File: config.mk
export PLATFORM = asap7
export DESIGN_NAME = mips_16_imem_loader
export DESIGN_NICKNAME = d
export VERILOG_FILES = /design/src/rtl/mips_16_imem_loader.sv
export SDC_FILE = /design/constraint.sdc
export NUM_CORES = 1
export LEC_CHECK = 0
export BUFFER_PORTS_ARGS = -buffer_cell BUFx2_ASAP7_75t_R
export CORE_UTILIZATION = 42
export CORNER = WC
export DETAILED_ROUTE_END_ITERATION = 12
export PLACE_DENSITY = 0.58
export SETUP_SLACK_MARGIN = 40.0
export SLEW_MARGIN = 20
export SYNTH_ARGS = -nofsm -noshare
export SYNTH_HDL_FRONTEND = slang
export SYNTH_SLANG_ARGS = --single-unit
File: constraint.sdc
# times in ps, capacitances in fF
create_clock -name clk -period 810 [get_ports clk]
set_input_delay 121.5 -clock clk [delete_from_list [all_inputs] [get_ports clk]]
set_output_delay 121.5 -clock clk [all_outputs]
set_load 2 [all_outputs]
File: src/rtl/mips_16_imem_loader.sv
// mips_16_imem_loader: assembles a byte-stream program image into imem words and holds the core in reset until it verifies.
module mips_16_imem_loader #(
    parameter int ADDR_W  = 8,
    parameter bit CSUM_EN = 1'b1
) (
    input  logic              clk,
    input  logic              rst,
    input  logic [7:0]        rx_data,
    input  logic              rx_valid,
    output logic              rx_ready,
    input  logic              reload,
    output logic              imem_we,
    output logic [ADDR_W-1:0] imem_addr,
    output logic [15:0]       imem_wdata,
    output logic              core_rst,
    output logic              load_done,
    output logic              load_err
);
    typedef enum logic [2:0] {LEN, LO, HI, CSUM, REL, RUN, ERR} state_t;
    state_t state, state_nx;
    logic [ADDR_W-1:0] n, addr;
    logic [7:0] sum, lo;
    logic acc, last;
    always_comb begin
        rx_ready = (state == LEN || state == LO || state == HI || state == CSUM) && !reload;
        acc = rx_valid && rx_ready;
        last = addr == n - ADDR_W'(1);
        state_nx = state;
        case (state)
            LEN:     state_nx = acc ? LO : LEN;
            LO:      state_nx = acc ? HI : LO;
            HI:      state_nx = !acc ? HI : !last ? LO : CSUM_EN ? CSUM : REL;
            CSUM:    state_nx = !acc ? CSUM : rx_data == sum ? REL : ERR;
            REL:     state_nx = RUN;
            default: state_nx = state;
        endcase
        if (reload) state_nx = LEN;
    end
    always_ff @(posedge clk or negedge rst) begin
        if (!rst) state <= LEN;
        else state <= state_nx;
    end
    // N of zero truncates to 0, so n-1 wraps to the top address and the full space is written.
    always_ff @(posedge clk or negedge rst) begin
        if (!rst) begin
            n <= '0;
            addr <= '0;
            sum <= '0;
            lo <= '0;
            imem_we <= 1'b0;
            imem_addr <= '0;
            imem_wdata <= '0;
            core_rst <= 1'b1;
            load_done <= 1'b0;
            load_err <= 1'b0;
        end else begin
            imem_we <= 1'b0;
            if (reload) begin
                addr <= '0;
                sum <= '0;
                core_rst <= 1'b1;
                load_done <= 1'b0;
                load_err <= 1'b0;
            end else begin
                if (acc && state == LEN) begin
                    n <= ADDR_W'(rx_data);
                    addr <= '0;
                    sum <= '0;
                end
                if (acc && state == LO) begin
                    lo <= rx_data;
                    sum <= sum + rx_data;
                end
                if (acc && state == HI) begin
                    imem_we <= 1'b1;
                    imem_addr <= addr;
                    imem_wdata <= {rx_data, lo};
                    sum <= sum + rx_data;
                    if (!last) addr <= addr + ADDR_W'(1);
                end
                if (acc && state == CSUM && rx_data != sum) load_err <= 1'b1;
                if (state == REL) begin
                    core_rst <= 1'b0;
                    load_done <= 1'b1;
                end
            end
        end
    end
endmodule

==> results of run 1 <==
cells in the final DEF (no fill, tap or decap), types with 2 or more instances in the layout:
cell type                instances
DFFASRHQNx1_ASAP7_75t_R         63
TIEHIx1_ASAP7_75t_R             63
INVx1_ASAP7_75t_R               53
BUFx2_ASAP7_75t_R               44
AO21x1_ASAP7_75t_R              39
NAND2x1_ASAP7_75t_R             31
NOR2x1_ASAP7_75t_R              22
OA21x2_ASAP7_75t_R              21
AND2x2_ASAP7_75t_R              17
OAI21x1_ASAP7_75t_R             13
XOR2x2_ASAP7_75t_R              11
OR3x1_ASAP7_75t_R               11
XNOR2x2_ASAP7_75t_R              9
AND3x1_ASAP7_75t_R               9
BUFx4_ASAP7_75t_R                9
OR4x1_ASAP7_75t_R                7
OR2x2_ASAP7_75t_R                6
AND4x1_ASAP7_75t_R               5
AOI21x1_ASAP7_75t_R              5
AOI211x1_ASAP7_75t_R             4
OAI22x1_ASAP7_75t_R              3
NAND2x2_ASAP7_75t_R              3
AND5x1_ASAP7_75t_R               3
MAJx2_ASAP7_75t_R                3
AO221x1_ASAP7_75t_R              3
BUFx10_ASAP7_75t_R               2
INVx4_ASAP7_75t_R                2
INVx3_ASAP7_75t_R                2
area by class of cell:
cell class                 count  area [µm²]  share of cell area [%]
sequential                    63       23.88                   39.75
multi-input combinational    228       23.79                   39.60
timing repair buffer          44       3.222                   5.363
tie                           63       2.756                   4.586
inverter                      54       2.377                   3.955
tap                           80       2.333                   3.883
clock buffer                  12       1.400                   2.330
clock inverter                 4      0.3208                  0.5339
cells in the mapped netlist, types with 4 or more instances:
master	number
OR3x1_ASAP7_75t_R	11
AOI211x1_ASAP7_75t_R	4
INVx1_ASAP7_75t_R	54
AND4x1_ASAP7_75t_R	5
XOR2x2_ASAP7_75t_R	11
AND3x1_ASAP7_75t_R	9
OA21x2_ASAP7_75t_R	21
NAND2x1_ASAP7_75t_R	31
BUFx2_ASAP7_75t_R	11
OAI21x1_ASAP7_75t_R	13
OR2x2_ASAP7_75t_R	6
AOI21x1_ASAP7_75t_R	5
XNOR2x2_ASAP7_75t_R	9
DFFASRHQNx1_ASAP7_75t_R	63
NOR2x1_ASAP7_75t_R	22
AND2x2_ASAP7_75t_R	17
AO21x1_ASAP7_75t_R	39
OR4x1_ASAP7_75t_R	7
worst paths after layout:
| kind | startpoint | endpoint | slack (ps) | cells after the start |
|---|---|---|---|---|
| setup / recovery | state[0] | sum[6] | 266 | 7 |
| hold / removal | rst | load_done | 54 | 1 |
| setup reg to reg | state[0] | sum[6] | 266 | 7 |
| hold reg to reg | sum[4] | sum[4] | 84 | 1 |
| max in group asynchronous | rst | imem_wdata[7] | 575 | 2 |
| min in group clk | reload | load_done | 64 | 2 |
through the flow:
stage / power, mW / hold slack (ps) / instances / cell area, µm²
after floorplan: 0.1778 / 78.66 / 423 / 54.00
after global placement: 0.2001 / 82.97 / 532 / 58.36
after detailed placement: 0.2008 / 82.79 / 532 / 58.36
after CTS: 0.2540 / 55.32 / 548 / 60.08
after global routing: 0.2622 / 53.86 / 548 / 60.08
final: 0.2518 / 54.33 / 548 / 60.08
sequential cells by signal, summed over array words and instances, names as in the netlist:
name,cells
state,3
imem_wdata,16
load_err,1
core_rst,1
addr,8
sum,8
n,8
load_done,1
lo,8
imem_addr,8
imem_we,1
power breakdown:
part | internal, mW | total, mW | switching [mW]
logic | 0.0505 | 0.0944 | 0.0436
clock network | 0.0264 | 0.0532 | 0.0268
registers | 0.0901 | 0.104 | 0.0139
logic make-up after synthesis:
kind of cell             after synthesis  synth area share (%)
AND/OR/NAND/NOR                      114                 20.30
other                                  1               0.08528
adder cells (fa/ha/maj)                4                 1.165
buffers and inverters                 69                 6.964
flip-flops                            63                 46.56
XOR/XNOR                              20                 6.254
AO/OA/AOI/OAI                         90                 18.68
worst max-delay path, cell delays in order (launching register included):
cell                     delay, ps
DFFASRHQNx1_ASAP7_75t_R        121
INVx1_ASAP7_75t_R               55
OR4x1_ASAP7_75t_R               91
NAND2x2_ASAP7_75t_R             52
OR3x1_ASAP7_75t_R               95
NOR2x1_ASAP7_75t_R              35
OR3x1_ASAP7_75t_R               49
AO21x1_ASAP7_75t_R              34
per-layer routing:
metal  global-route usage, %  wire (µm)  vias to the layer above
M7                         0          0                        -
M6                         0          0                        0
M5                     2.606         29                        0
M4                     2.190         78                       32
M3                     13.81        460                      173
M2                     16.62        381                     1981
M1                         -          -                     1316
==> flow_results.org, run 1 <==
** Run status
- Outcome :: finished, final reports clean

** Placed design
- RD Place Congestion :: 0.5259
- Buffers placed on the I/O ports in this run total 40.
- Detailed placement HPWL :: between 600 and 700 µm
- Minimum setup slack after placement :: approximately 260 ps

** Global routing
- Entering global routing, the biggest net connects 38 pins.
- Global routing finished with a remaining overflow of 0.
- The first global-routing pass estimated 1533 µm of wire.
- Via count of the first global-routing pass :: 3199
- GRT Total Usage :: 7.153%

** Setup path
- At the worst endpoint, the arrival time is 627 ps.
- The critical path is of the flip-flop to flip-flop type.
- Startpoint types :: flip-flop
- In this run the worst path has a maximum fanout of 8.
- Worst Path Required :: 893 ps
- The worst setup path is captured at a flip-flop.

** CTS
- Counting the buffers created by CTS gives 9.
- H-Tree Level Count :: 3
- Clock tree from TritonCTS :: done
- No sink is reached through more buffers than the 2 on the longest clock path.
- Clock tree synthesis found a total of 63 sinks.
- # Post-CTS Setup Buffers :: 0
- CTS root buf :: BUFx4_ASAP7_75t_R
- Cells resized by post-CTS repair :: 0
- Worst-path clk slew :: about 33 ps
- Skew-Pair Late Insertion Delay :: 91 ps
- Hold-fix buffers at CTS :: 0

** Job
- Max-cap violations in this run came to 0.

** Power
- VDD IR max :: 2177 µV
- Dividing total power by cell area gives a power density of 4190 nW/µm².
- Static leakage :: 548.6 nW

** Min path
- The path class of the tightest hold or removal check is input pin to async pin.

** Routing
- Detailed routing inserted a total of 3502 vias.
- Final routed DRC violation total :: 0
- Number of detailed-route iterations in the first pass :: 2
- Summed over all layers, the routed wires come to about 950 µm.
- Antenna-violating nets left :: 0
- For this block, the initial DRC count from the detailed router was 64.
- Dividing the detail-routed wire length by the instance count gives 1.734 µm.
- After detailed routing, the number of vias per cell comes to about 6.4.

** STA
- Summed negative setup slack over all endpoints :: 0 ps
- The clock arrives with about 6.2 ps of skew.
- Setup ws final :: ~270 ps
- Hold Vio Cnt, Final :: 0
- The max-slew violation count was 0.
- Worst Max-Slew Pin Slew :: 186.9 ps
- Setup repair after global routing left no endpoint under its margin.
- Share of the clock period used by the worst path :: 67.15%
- For this run, the top clock speed supported by timing is around 1800 MHz.
- Setup violations, final :: 0
- Subtracting the final worst setup slack from the clock period gives 543.9 ps.
- The worst pin sits at a relative slew slack of 41.59%.

** Layout
- Finished Core Util :: 50.50%
- Fill cells in the final layout number 634.
- The number of antenna diodes in the final layout is 0.
- The area growth from synthesis to layout is 17.14%.
- In the final layout, the share of cells above drive strength 1 is 28.42%.
- At the end of the flow, the number of nets in the layout was 476.

** Logic synthesis
- The mapped netlist covers 51.29 µm².
- Yosys top cell by area :: DFFASRHQNx1_ASAP7_75t_R
- The share of the Yosys chip area taken by registers is 46.56%.
- For this run, the number of Yosys warnings is 1.
- Area share of the leading cell type in the synthesized netlist :: a little under half
- Each instance of the synthesized netlist takes up on average 0.1421 µm².
- Post-synthesis register bit count :: 63
- After technology mapping, the gate count stands at 361.
- Sorting the synthesized cells by area gives the leading types as DFFASRHQNx1_ASAP7_75t_R (47%), AO21x1_ASAP7_75t_R (6.7%), NAND2x1_ASAP7_75t_R (5.3%).
- Synthesis instantiated 29 different standard cells from the library.
- Commonest register cell after synthesis :: DFFASRHQNx1_ASAP7_75t_R
- Share of flip-flops with an asynchronous set or reset after synthesis :: 100.0%

** Floorplan
- The die is 13.05 µm wide.
- The initial utilization of the core area, before any placement, comes to between 40% and 50%.
- Number of core rows :: 40
- The die covers approximately 170 µm².
- After floorplanning, the core was sized to cover ~120 µm².
- Die Span Y :: 13.05 µm
- Number of placed I/O pins :: 41
(Power assumes the default switching activity.)
==> run 2, diff against run 1 <==
--- a/config.mk
+++ b/config.mk
@@ -5,6 +5,7 @@
 export SDC_FILE = /design/constraint.sdc
 export NUM_CORES = 1
 export LEC_CHECK = 0
+export ABC_AREA = 1
 export BUFFER_PORTS_ARGS = -buffer_cell BUFx2_ASAP7_75t_R
 export CORE_UTILIZATION = 42
 export CORNER = WC
==> constraint.sdc (replaced) <==
# times in ps, capacitances in fF
create_clock -name clk -period 510 [get_ports clk]
set_input_delay 76.5 -clock clk [delete_from_list [all_inputs] [get_ports clk]]
set_output_delay 76.5 -clock clk [all_outputs]
set_load 2 [all_outputs]
==> flow_results.org, run 2 <==
** STA
- Share of the clock period used by the worst path :: 94.75%
- The total count of hold-check failures in the final report came to 0.
- Setup repair after global routing missed its margin :: yes
- Worst slew margin relative to its limit :: 29.07%
- Once routing completed, OpenROAD measured the worst setup slack at 26.77 ps.
- Between clock sinks in the finished design, the worst skew comes to 6.973 ps.
- Slew Viols, Final :: 0
- Setup violations, final :: 0
- Final hold analysis gives a worst-case slack of 14.67 ps.
- Maximum clock rate :: approximately 2100 MHz
- Summed negative setup slack over all endpoints :: 0 ps
- The clock period could shrink to 483.2 ps.
- Worst Max-Slew Pin Slew :: 227.0 ps

** Routing
- After detailed routing, the total wire length is approximately 1100 µm.
- Routed vias :: ~3800
- Detailed routing placed a total of 525 µm of wire on M3.
- Final routed DRC violation total :: 0
- In the detailed route, the total length drawn on M4 is 69 µm.
- The count of nets left with antenna violations once routing finished came out at 0.
- For this run, the detailed router's first-pass iteration total came to 3.
- In this run, the number of DRC markers left after iteration 0 of detailed routing was 16.
- Vias per Instance :: 6.051
- Dividing the detail-routed wire length by the instance count gives 1.738 µm.
- Wire length the detailed router placed on M2 :: 457 µm

** Floorplan
- The core region is 129.2 µm².
- Horizontal die dimension :: 13.43 µm
- Die Span Y :: 13.43 µm
- The floorplan has 42 rows.
- The die covers 180.4 µm².
- The initial utilization of the core area, before any placement, comes to 42.50%.
- 41 I/O pins were placed.

** Setup path
- Arrival time of the worst setup path :: between 500 and 600 ps
- Sort of element at the end of the critical path :: flip-flop
- Type of the worst setup path :: flip-flop to flip-flop
- Cell with the most instances on the worst path :: BUFx6f_ASAP7_75t_R
- The setup check on the worst reg-to-reg path leaves a slack of 27 ps.
- On the worst path, the slowest cell contributes a delay of approximately 110 ps.
- List of cells traversed by the critical path :: NAND2x2 > NOR2x2 > BUFx6f > AND3x2 > XOR2x2 > AOI21x1 > INVx2 > OAI21x1 > BUFx6f > BUFx6f > AOI22x1
- Data on the critical path is required at its endpoint by 570 ps.
- Largest fanout on the critical path :: 8
- Startpoint types :: flip-flop
- Grouping stages by cell kind, the critical path spends the most delay in buffers and inverters.
- Library cell contributing the largest single delay on the critical path :: DFFASRHQNx1_ASAP7_75t_R
- Number of buffer and inverter stages on the critical path :: 4

** CTS
- Worst-case clock buffer depth :: 2
- The H-tree generated during clock tree synthesis spans 3 levels.
- For the worst-skew pair, the clock arrives at the later sink with an insertion delay of 92 ps.
- Worst-path clk slew :: 32 ps
- Clock tree synthesis found a total of 63 sinks.
- Total clock buffers created by CTS :: 9
- CTS root buf :: BUFx4_ASAP7_75t_R
- TritonCTS built the clock tree.

** Global routing
- GRT Total Usage :: 7.942%
- Pin count of the biggest net entering global routing :: 50
- Overflow after GRT :: 0
- The number of global-route vias before repair came to between 3000 and 4000.
- Global-route wire length before repair :: 1773 µm

** Placed design
- In this run the tool buffered the top-level ports with 40 buffer cells.
- Detailed placement HPWL :: 789.3 µm
- RD Place Congestion :: 0.5194
- After detailed placement, the design holds a cell count of 591.
- Summing all placed instances gives a cell area of about 63 µm².
- Minimum setup slack after placement :: 0.8885 ps

** Layout
- The library cells used most frequently in the layout, excluding fill and tap cells, are INVx1_ASAP7_75t_R (70), BUFx2_ASAP7_75t_R (65), DFFASRHQNx1_ASAP7_75t_R (63), TIEHIx1_ASAP7_75t_R (63), NOR2x1_ASAP7_75t_R (43).
- The final layout contains 547 nets.
- Finished Layout Cells :: 623
- Count of inserted antenna diode cells :: 0
- The library cell used most frequently in the layout, excluding fill and tap cells, is INVx1_ASAP7_75t_R.
- Final design area excluding fillers :: 66.19 µm²
- More flip-flops sit in one register than any other, and that register is imem_wdata.
- Finished Core Util :: around half
- The post-route netlist has 29.31% of its cells at a drive strength greater than 1.
- Flip-flop count of the largest register after layout :: 16
- Compared with the post-synthesis result, the final layout area differs by 20.55%.

** Logic synthesis
- Ranked by instance count, the synthesized netlist is headed by INVx1_ASAP7_75t_R (71), DFFASRHQNx1_ASAP7_75t_R (63), NOR2x1_ASAP7_75t_R (44), AO21x1_ASAP7_75t_R (37), AND3x1_ASAP7_75t_R (28).
- Synthesis produced 407 cells.
- In this run, distinct cell masters in the synthesized netlist total 34.
- Share of flip-flops with an asynchronous set or reset after synthesis :: 100.0%
- Yosys top cell by area :: DFFASRHQNx1_ASAP7_75t_R
- Netlist area before placement :: about 55 µm²
- Number of warnings printed during yosys synthesis :: 1
- Average instance area after synthesis :: 0.1349 µm²
- The share of the Yosys chip area taken by registers is 43.49%.
- Post-synthesis register bit count :: between 60 and 70
- Ranking of synthesized cells by area :: DFFASRHQNx1_ASAP7_75t_R (43%), NOR2x1_ASAP7_75t_R (7.0%), AO21x1_ASAP7_75t_R (5.9%)
- Area share of the leading cell type in the synthesized netlist :: a little over two fifths
- Commonest register cell after synthesis :: DFFASRHQNx1_ASAP7_75t_R
- Dominant cell by count in the synthesized netlist :: INVx1_ASAP7_75t_R

** Run status
- The run finished with clean final reports.

** Min path
- The path class of the tightest hold or removal check is input pin to flip-flop.

** Power
- IR analysis of the VDD net gives a maximum drop of 1699 µV.
- The completed layout was analyzed and its total power is 0.3134 mW.
- Power spread over the standard cell area amounts to 4734 nW/µm².
- Static leakage :: around 660 nW

** Job
- Max-cap violations :: 0
==> run 2: changes by cell type after synthesis, moves of 5 or more <==
cell	previous run	this run
NOR2x1_ASAP7_75t_R	22	44
AND3x1_ASAP7_75t_R	9	28
INVx1_ASAP7_75t_R	54	71
AND2x2_ASAP7_75t_R	17	8
AOI21x1_ASAP7_75t_R	5	14
NAND2x1_ASAP7_75t_R	31	25
AO32x1_ASAP7_75t_R	0	5
OA21x2_ASAP7_75t_R	21	16
OR3x1_ASAP7_75t_R	11	6
OR4x1_ASAP7_75t_R	7	2
==> run 2: worst reg2reg max path: stages (launching register included) <==
cell	delay [ps]
DFFASRHQNx1_ASAP7_75t_R	111
NAND2x2_ASAP7_75t_R	43
NOR2x2_ASAP7_75t_R	36
BUFx6f_ASAP7_75t_R	35
AND3x2_ASAP7_75t_R	31
XOR2x2_ASAP7_75t_R	51
AOI21x1_ASAP7_75t_R	21
INVx2_ASAP7_75t_R	17
OAI21x1_ASAP7_75t_R	17
BUFx6f_ASAP7_75t_R	43
BUFx6f_ASAP7_75t_R	29
AOI22x1_ASAP7_75t_R	19
==> run 2: layout make-up <==
type / count / area, µm²
multi-input combinational: 249 / 26.38
sequential: 63 / 23.88
tap: 84 / 2.449
clock buffer: 14 / 1.487
timing repair buffer: 73 / 5.715
inverter: 75 / 3.353
fill: 747 / 63.01
tie: 63 / 2.756
clock inverter: 2 / 0.1750
==> run 2: path summary, 6_finish.rpt <==
kind	startpoint	to	cells past startpoint
max	n[0]	addr[0]	11
min	reload	state[1]	2
max reg2reg	n[0]	addr[0]	11
min reg2reg	core_rst	core_rst	1
max in group asynchronous	rst	imem_wdata[2]	2
min in group asynchronous	rst	addr[7]	1
==> run 2: what timing repair did <==
item / 4_1_cts / 5_1_grt
hold buffers: 0 / 0
resized for setup: 6 / 4
pin swaps: 9 / 7
setup endpoints to repair: 9 / 9
setup buffers: 15 / 1
==> run 2: kinds of logic after synthesis <==
kind of cell	after synthesis	synth area share, %
other	1	0.07966
DFF	63	43.49
buffers and inverters	94	8.948
AOI/OAI and AO/OA	89	16.68
and+or+nand+nor	137	24.16
adders and majority gates	4	1.089
xor gates and xnor gates	19	5.550
==> run 2: routing by layer <==
layer | track usage [%] | part of all wire, %
M7 | 0 | 0
M5 | 2.807 | 3.0
M6 | 0 | 0
M3 | 15.51 | 48
M2 | 18.13 | 42
M4 | 2.529 | 6.4
==> run 2: power by group <==
| group | switching, mW | internal [mW] | leakage (nW) |
|---|---|---|---|
| sequential | 0.0104 | 0.109 | 132 |
| clock | 0.0413 | 0.0411 | 27.1 |
| combinational | 0.0590 | 0.0524 | 505 |
| total | 0.111 | 0.202 | 664 |
==> run 3, diff against run 2 <==
--- a/config.mk
+++ b/config.mk
@@ -7,6 +7,7 @@
 export LEC_CHECK = 0
 export ABC_AREA = 1
 export BUFFER_PORTS_ARGS = -buffer_cell BUFx2_ASAP7_75t_R
+export CORE_ASPECT_RATIO = 0.7
 export CORE_UTILIZATION = 42
 export CORNER = WC
 export DETAILED_ROUTE_END_ITERATION = 12
==> flow_results.org, run 3 (synthesis gave the netlist of run 2 again) <==
** Run status
- The flow ran to the end, and the final reports show no timing, DRC or antenna violations.

** STA
- Share of the clock period used by the worst path :: 92.86%
- Worst Max-Slew Pin Slew :: between 100 and 150 ps
- The clock arrives with 6.484 ps of skew.
- Final hold slack :: 11.96 ps
- Setup violations remaining at the end of the flow were counted as 0.
- Worst slew margin relative to its limit :: 56.20%
- The max-slew violation count was 0.
- Hold Vio Cnt, Final :: 0
- Setup repair after global routing missed its margin :: yes
- Subtracting the final worst setup slack from the clock period gives 473.6 ps.
- In the final timing run, aggregate negative setup slack is 0 ps.
- Static timing analysis puts the maximum clock frequency at 2112 MHz.
- Setup ws final :: 36.43 ps

** Placed design
- Detailed placement HPWL :: 838.6 µm
- Before CTS, the worst setup slack after placement is approximately 21 ps.
- Placed standard-cell area :: 62.46 µm²
- Cells after DPL :: 579
- Port Buffer Count :: 40
- The congestion estimate from routability-driven global placement came to 0.5510.

** Job
- Max-cap violations :: 0

** Floorplan
- The die is 15.67 µm wide.
- For this configuration, the core starts out at a cell density of 42.70%.
- Number of placed I/O pins :: between 40 and 50
- The die covers 181.2 µm².
- After floorplanning, the core was divided into 35 placement rows.
- Die Span Y :: 11.57 µm
- In this run the standard cell core region covers 128.6 µm².

** Min path
- The min-delay analysis places its worst path in the category input pin to flip-flop.
- In this run the most critical hold path is launched from reload.
- Min-Delay Path Depth :: 2
- The worst hold path terminates at state[1].

** Setup path
- Stage delay of the slowest cell on the critical path :: 109 ps
- Largest fanout on the critical path :: 6
- Type of the worst setup path :: flip-flop to flip-flop
- Startpoint of the lowest-slack register-to-register path :: n[0]
- The critical path goes through NAND2x2 > NOR2x2 > AND2x4 > NOR2x2 > AND2x4 > OR2x6 > NAND2x2 > OAI21x1 > BUFx3 > NOR2x1 > NOR2x1.
- Worst Path Required :: 573 ps
- Counting cells, the worst reg-to-reg path comes to 11.
- Setup slack of the most critical reg-to-reg path :: 36 ps
- STA classifies the critical path startpoint as a flip-flop.
- Dominant delay contributor by cell family on the critical path :: simple AND/OR/NAND/NOR gates
- The number of buffers and inverters on the critical path is 1.
- On the critical path, the stage with the largest delay is an instance of DFFASRHQNx1_ASAP7_75t_R.
- Counting buffers and inverters, the worst setup path is 11 cells deep.
- Arrival time of the worst setup path :: 537 ps
- Worst r2r dst :: addr[2]
- STA classifies the critical path endpoint as a flip-flop.

** CTS
- Worst-case clock buffer depth :: 2
- Worst-path clk slew :: around 33 ps
- Clock tree synthesis inserted a total of 9 buffers.
- Clock tree from TritonCTS :: done
- H-Tree Level Count :: 3
- The later pin in the worst-skew pair is clocked with a latency of 90 ps.
- Clock tree synthesis found a total of between 60 and 70 sinks.
- CTS root buf :: BUFx4_ASAP7_75t_R

** Layout
- Flip-flop count of the largest register after layout :: 16
- The layout has 735 filler cells.
- Once layout is done, the placed cells without fillers occupy about 66 µm².
- The net count of the finished layout is around 550.
- Summing all multi-input logic gate instances after layout gives 26.45 µm².
- Leaving out fill and tap cells, the most frequent cells in the layout are INVx1_ASAP7_75t_R (70), BUFx2_ASAP7_75t_R (65), DFFASRHQNx1_ASAP7_75t_R (63), TIEHIx1_ASAP7_75t_R (63), NOR2x1_ASAP7_75t_R (43).
- Relative to the synthesized area, the layout overhead comes to 20.47%.
- The post-route netlist has between 20% and 30% of its cells at a drive strength greater than 1.
- Finished Core Util :: 51.44%
- Leaving out fill and tap cells, the most frequent cell in the layout is INVx1_ASAP7_75t_R.
- The finished layout holds ~610 standard cells, fillers aside.
- Largest register by flop count :: imem_wdata
- 0 antenna diodes ended up in the layout.
- Seq. cell area :: 23.88 µm²

** Power
- Power spread over the standard cell area amounts to 4857 nW/µm².
- Switching Fraction :: around 36%
- The analysis attributes to net switching a power of 0.1149 mW.
- VDD IR max :: between 1500 and 2000 µV
- Internal Dissipation :: 0.2057 mW
- Sequential group share of total power :: around 37%
- After layout, the design draws a total of between 0.3 and 0.4 mW.
- Per report_power, the clock group accounts for 27.4% of the total.
- Logic gate share of total power :: 35.5%
- Summed over all cells, the static leakage comes to just under 700 nW.

** Routing
- After detailed routing, the number of remaining DRC violations is 0.
- In the routed layout, each cell is associated on average with a via count of 6.333.
- In this run the remaining antenna-violating nets after routing total 0.
- Final Routed Wirelength :: 1120 µm
- Routed vias :: about 3900
- Number of detailed-route iterations in the first pass :: 4
- Drt initial violations :: 62
- Dividing the detail-routed wire length by the instance count gives approximately 1.8 µm.

** Global routing
- Entering global routing, the biggest net connects 38 pins.
- After global routing the overflow that remains totals 0.
- GRT Total Usage :: 7.798%
- The number of global-route vias before repair is about 3600.
- Global-route wire length before repair :: 1801 µm
==> run 3: changes by cell type in the layout (fill, tap and decap cells not counted) <==
cell,previous run,this run
BUFx5_ASAP7_75t_R,0,1
BUFx3_ASAP7_75t_R,7,10
BUFx6f_ASAP7_75t_R,4,1
NAND3x1_ASAP7_75t_R,4,3
INVx4_ASAP7_75t_R,0,2
NAND2x2_ASAP7_75t_R,4,3
INVx3_ASAP7_75t_R,1,2
NAND3x2_ASAP7_75t_R,0,1
BUFx10_ASAP7_75t_R,0,1
INVx5_ASAP7_75t_R,1,0
NAND2x1_ASAP7_75t_R,23,24
==> run 3: per-layer routing <==
metal	part of all wire (%)	up-vias	routed length, µm	global-route usage (%)
M6	0	0	0	0
M7	0	-	0	0
M5	1.5	0	17	1.531
M1	-	1482	-	-
M2	46	2171	514	20.03
M4	8.1	21	91	2.433
M3	44	208	496	14.33
==> run 3: timing repair <==
| item | CTS | global route |
|---|---|---|
| endpoints found under the setup margin | 9 | 9 |
| pin swaps | 14 | 17 |
| hold buffers | 1 | 0 |
| setup buffers | 9 | 8 |
| gates resized for setup | 8 | 0 |
| hold endpoints to repair | 25 | 0 |
==> run 3: worst max-delay path by stage <==
stage,slack [ps],endpoint,startpoint
2_1_floorplan,21,addr[2],n[1]
3_3_place_gp,26,addr[4],n[0]
6_report,36,addr[2],n[0]
5_1_grt,13,addr[3],n[1]
3_5_place_dp,21,sum[6],sum[0]
4_1_cts,35,sum[6],sum[0]
==> run 3: cell type report <==
cell class              instances  area share, %
tie cells                      63          4.166
well taps                      70          3.086
flip-flops and latches         63          36.10
repair buffers                 77          8.883
clock buffers                  12          2.226
multi-input cells             249          39.98
inverters                      75          5.069
clock inverters                 4         0.4849
==> run 3: power by group through the flow <==
stage	Combinational (mW)	Sequential, mW	Clock [mW]
2_1_floorplan	0.0814	0.121	0
3_3_place_gp	0.104	0.121	0
3_5_place_dp	0.105	0.121	0
4_1_cts	0.112	0.119	0.0895
5_1_grt	0.121	0.120	0.0932
6_report	0.114	0.119	0.0881
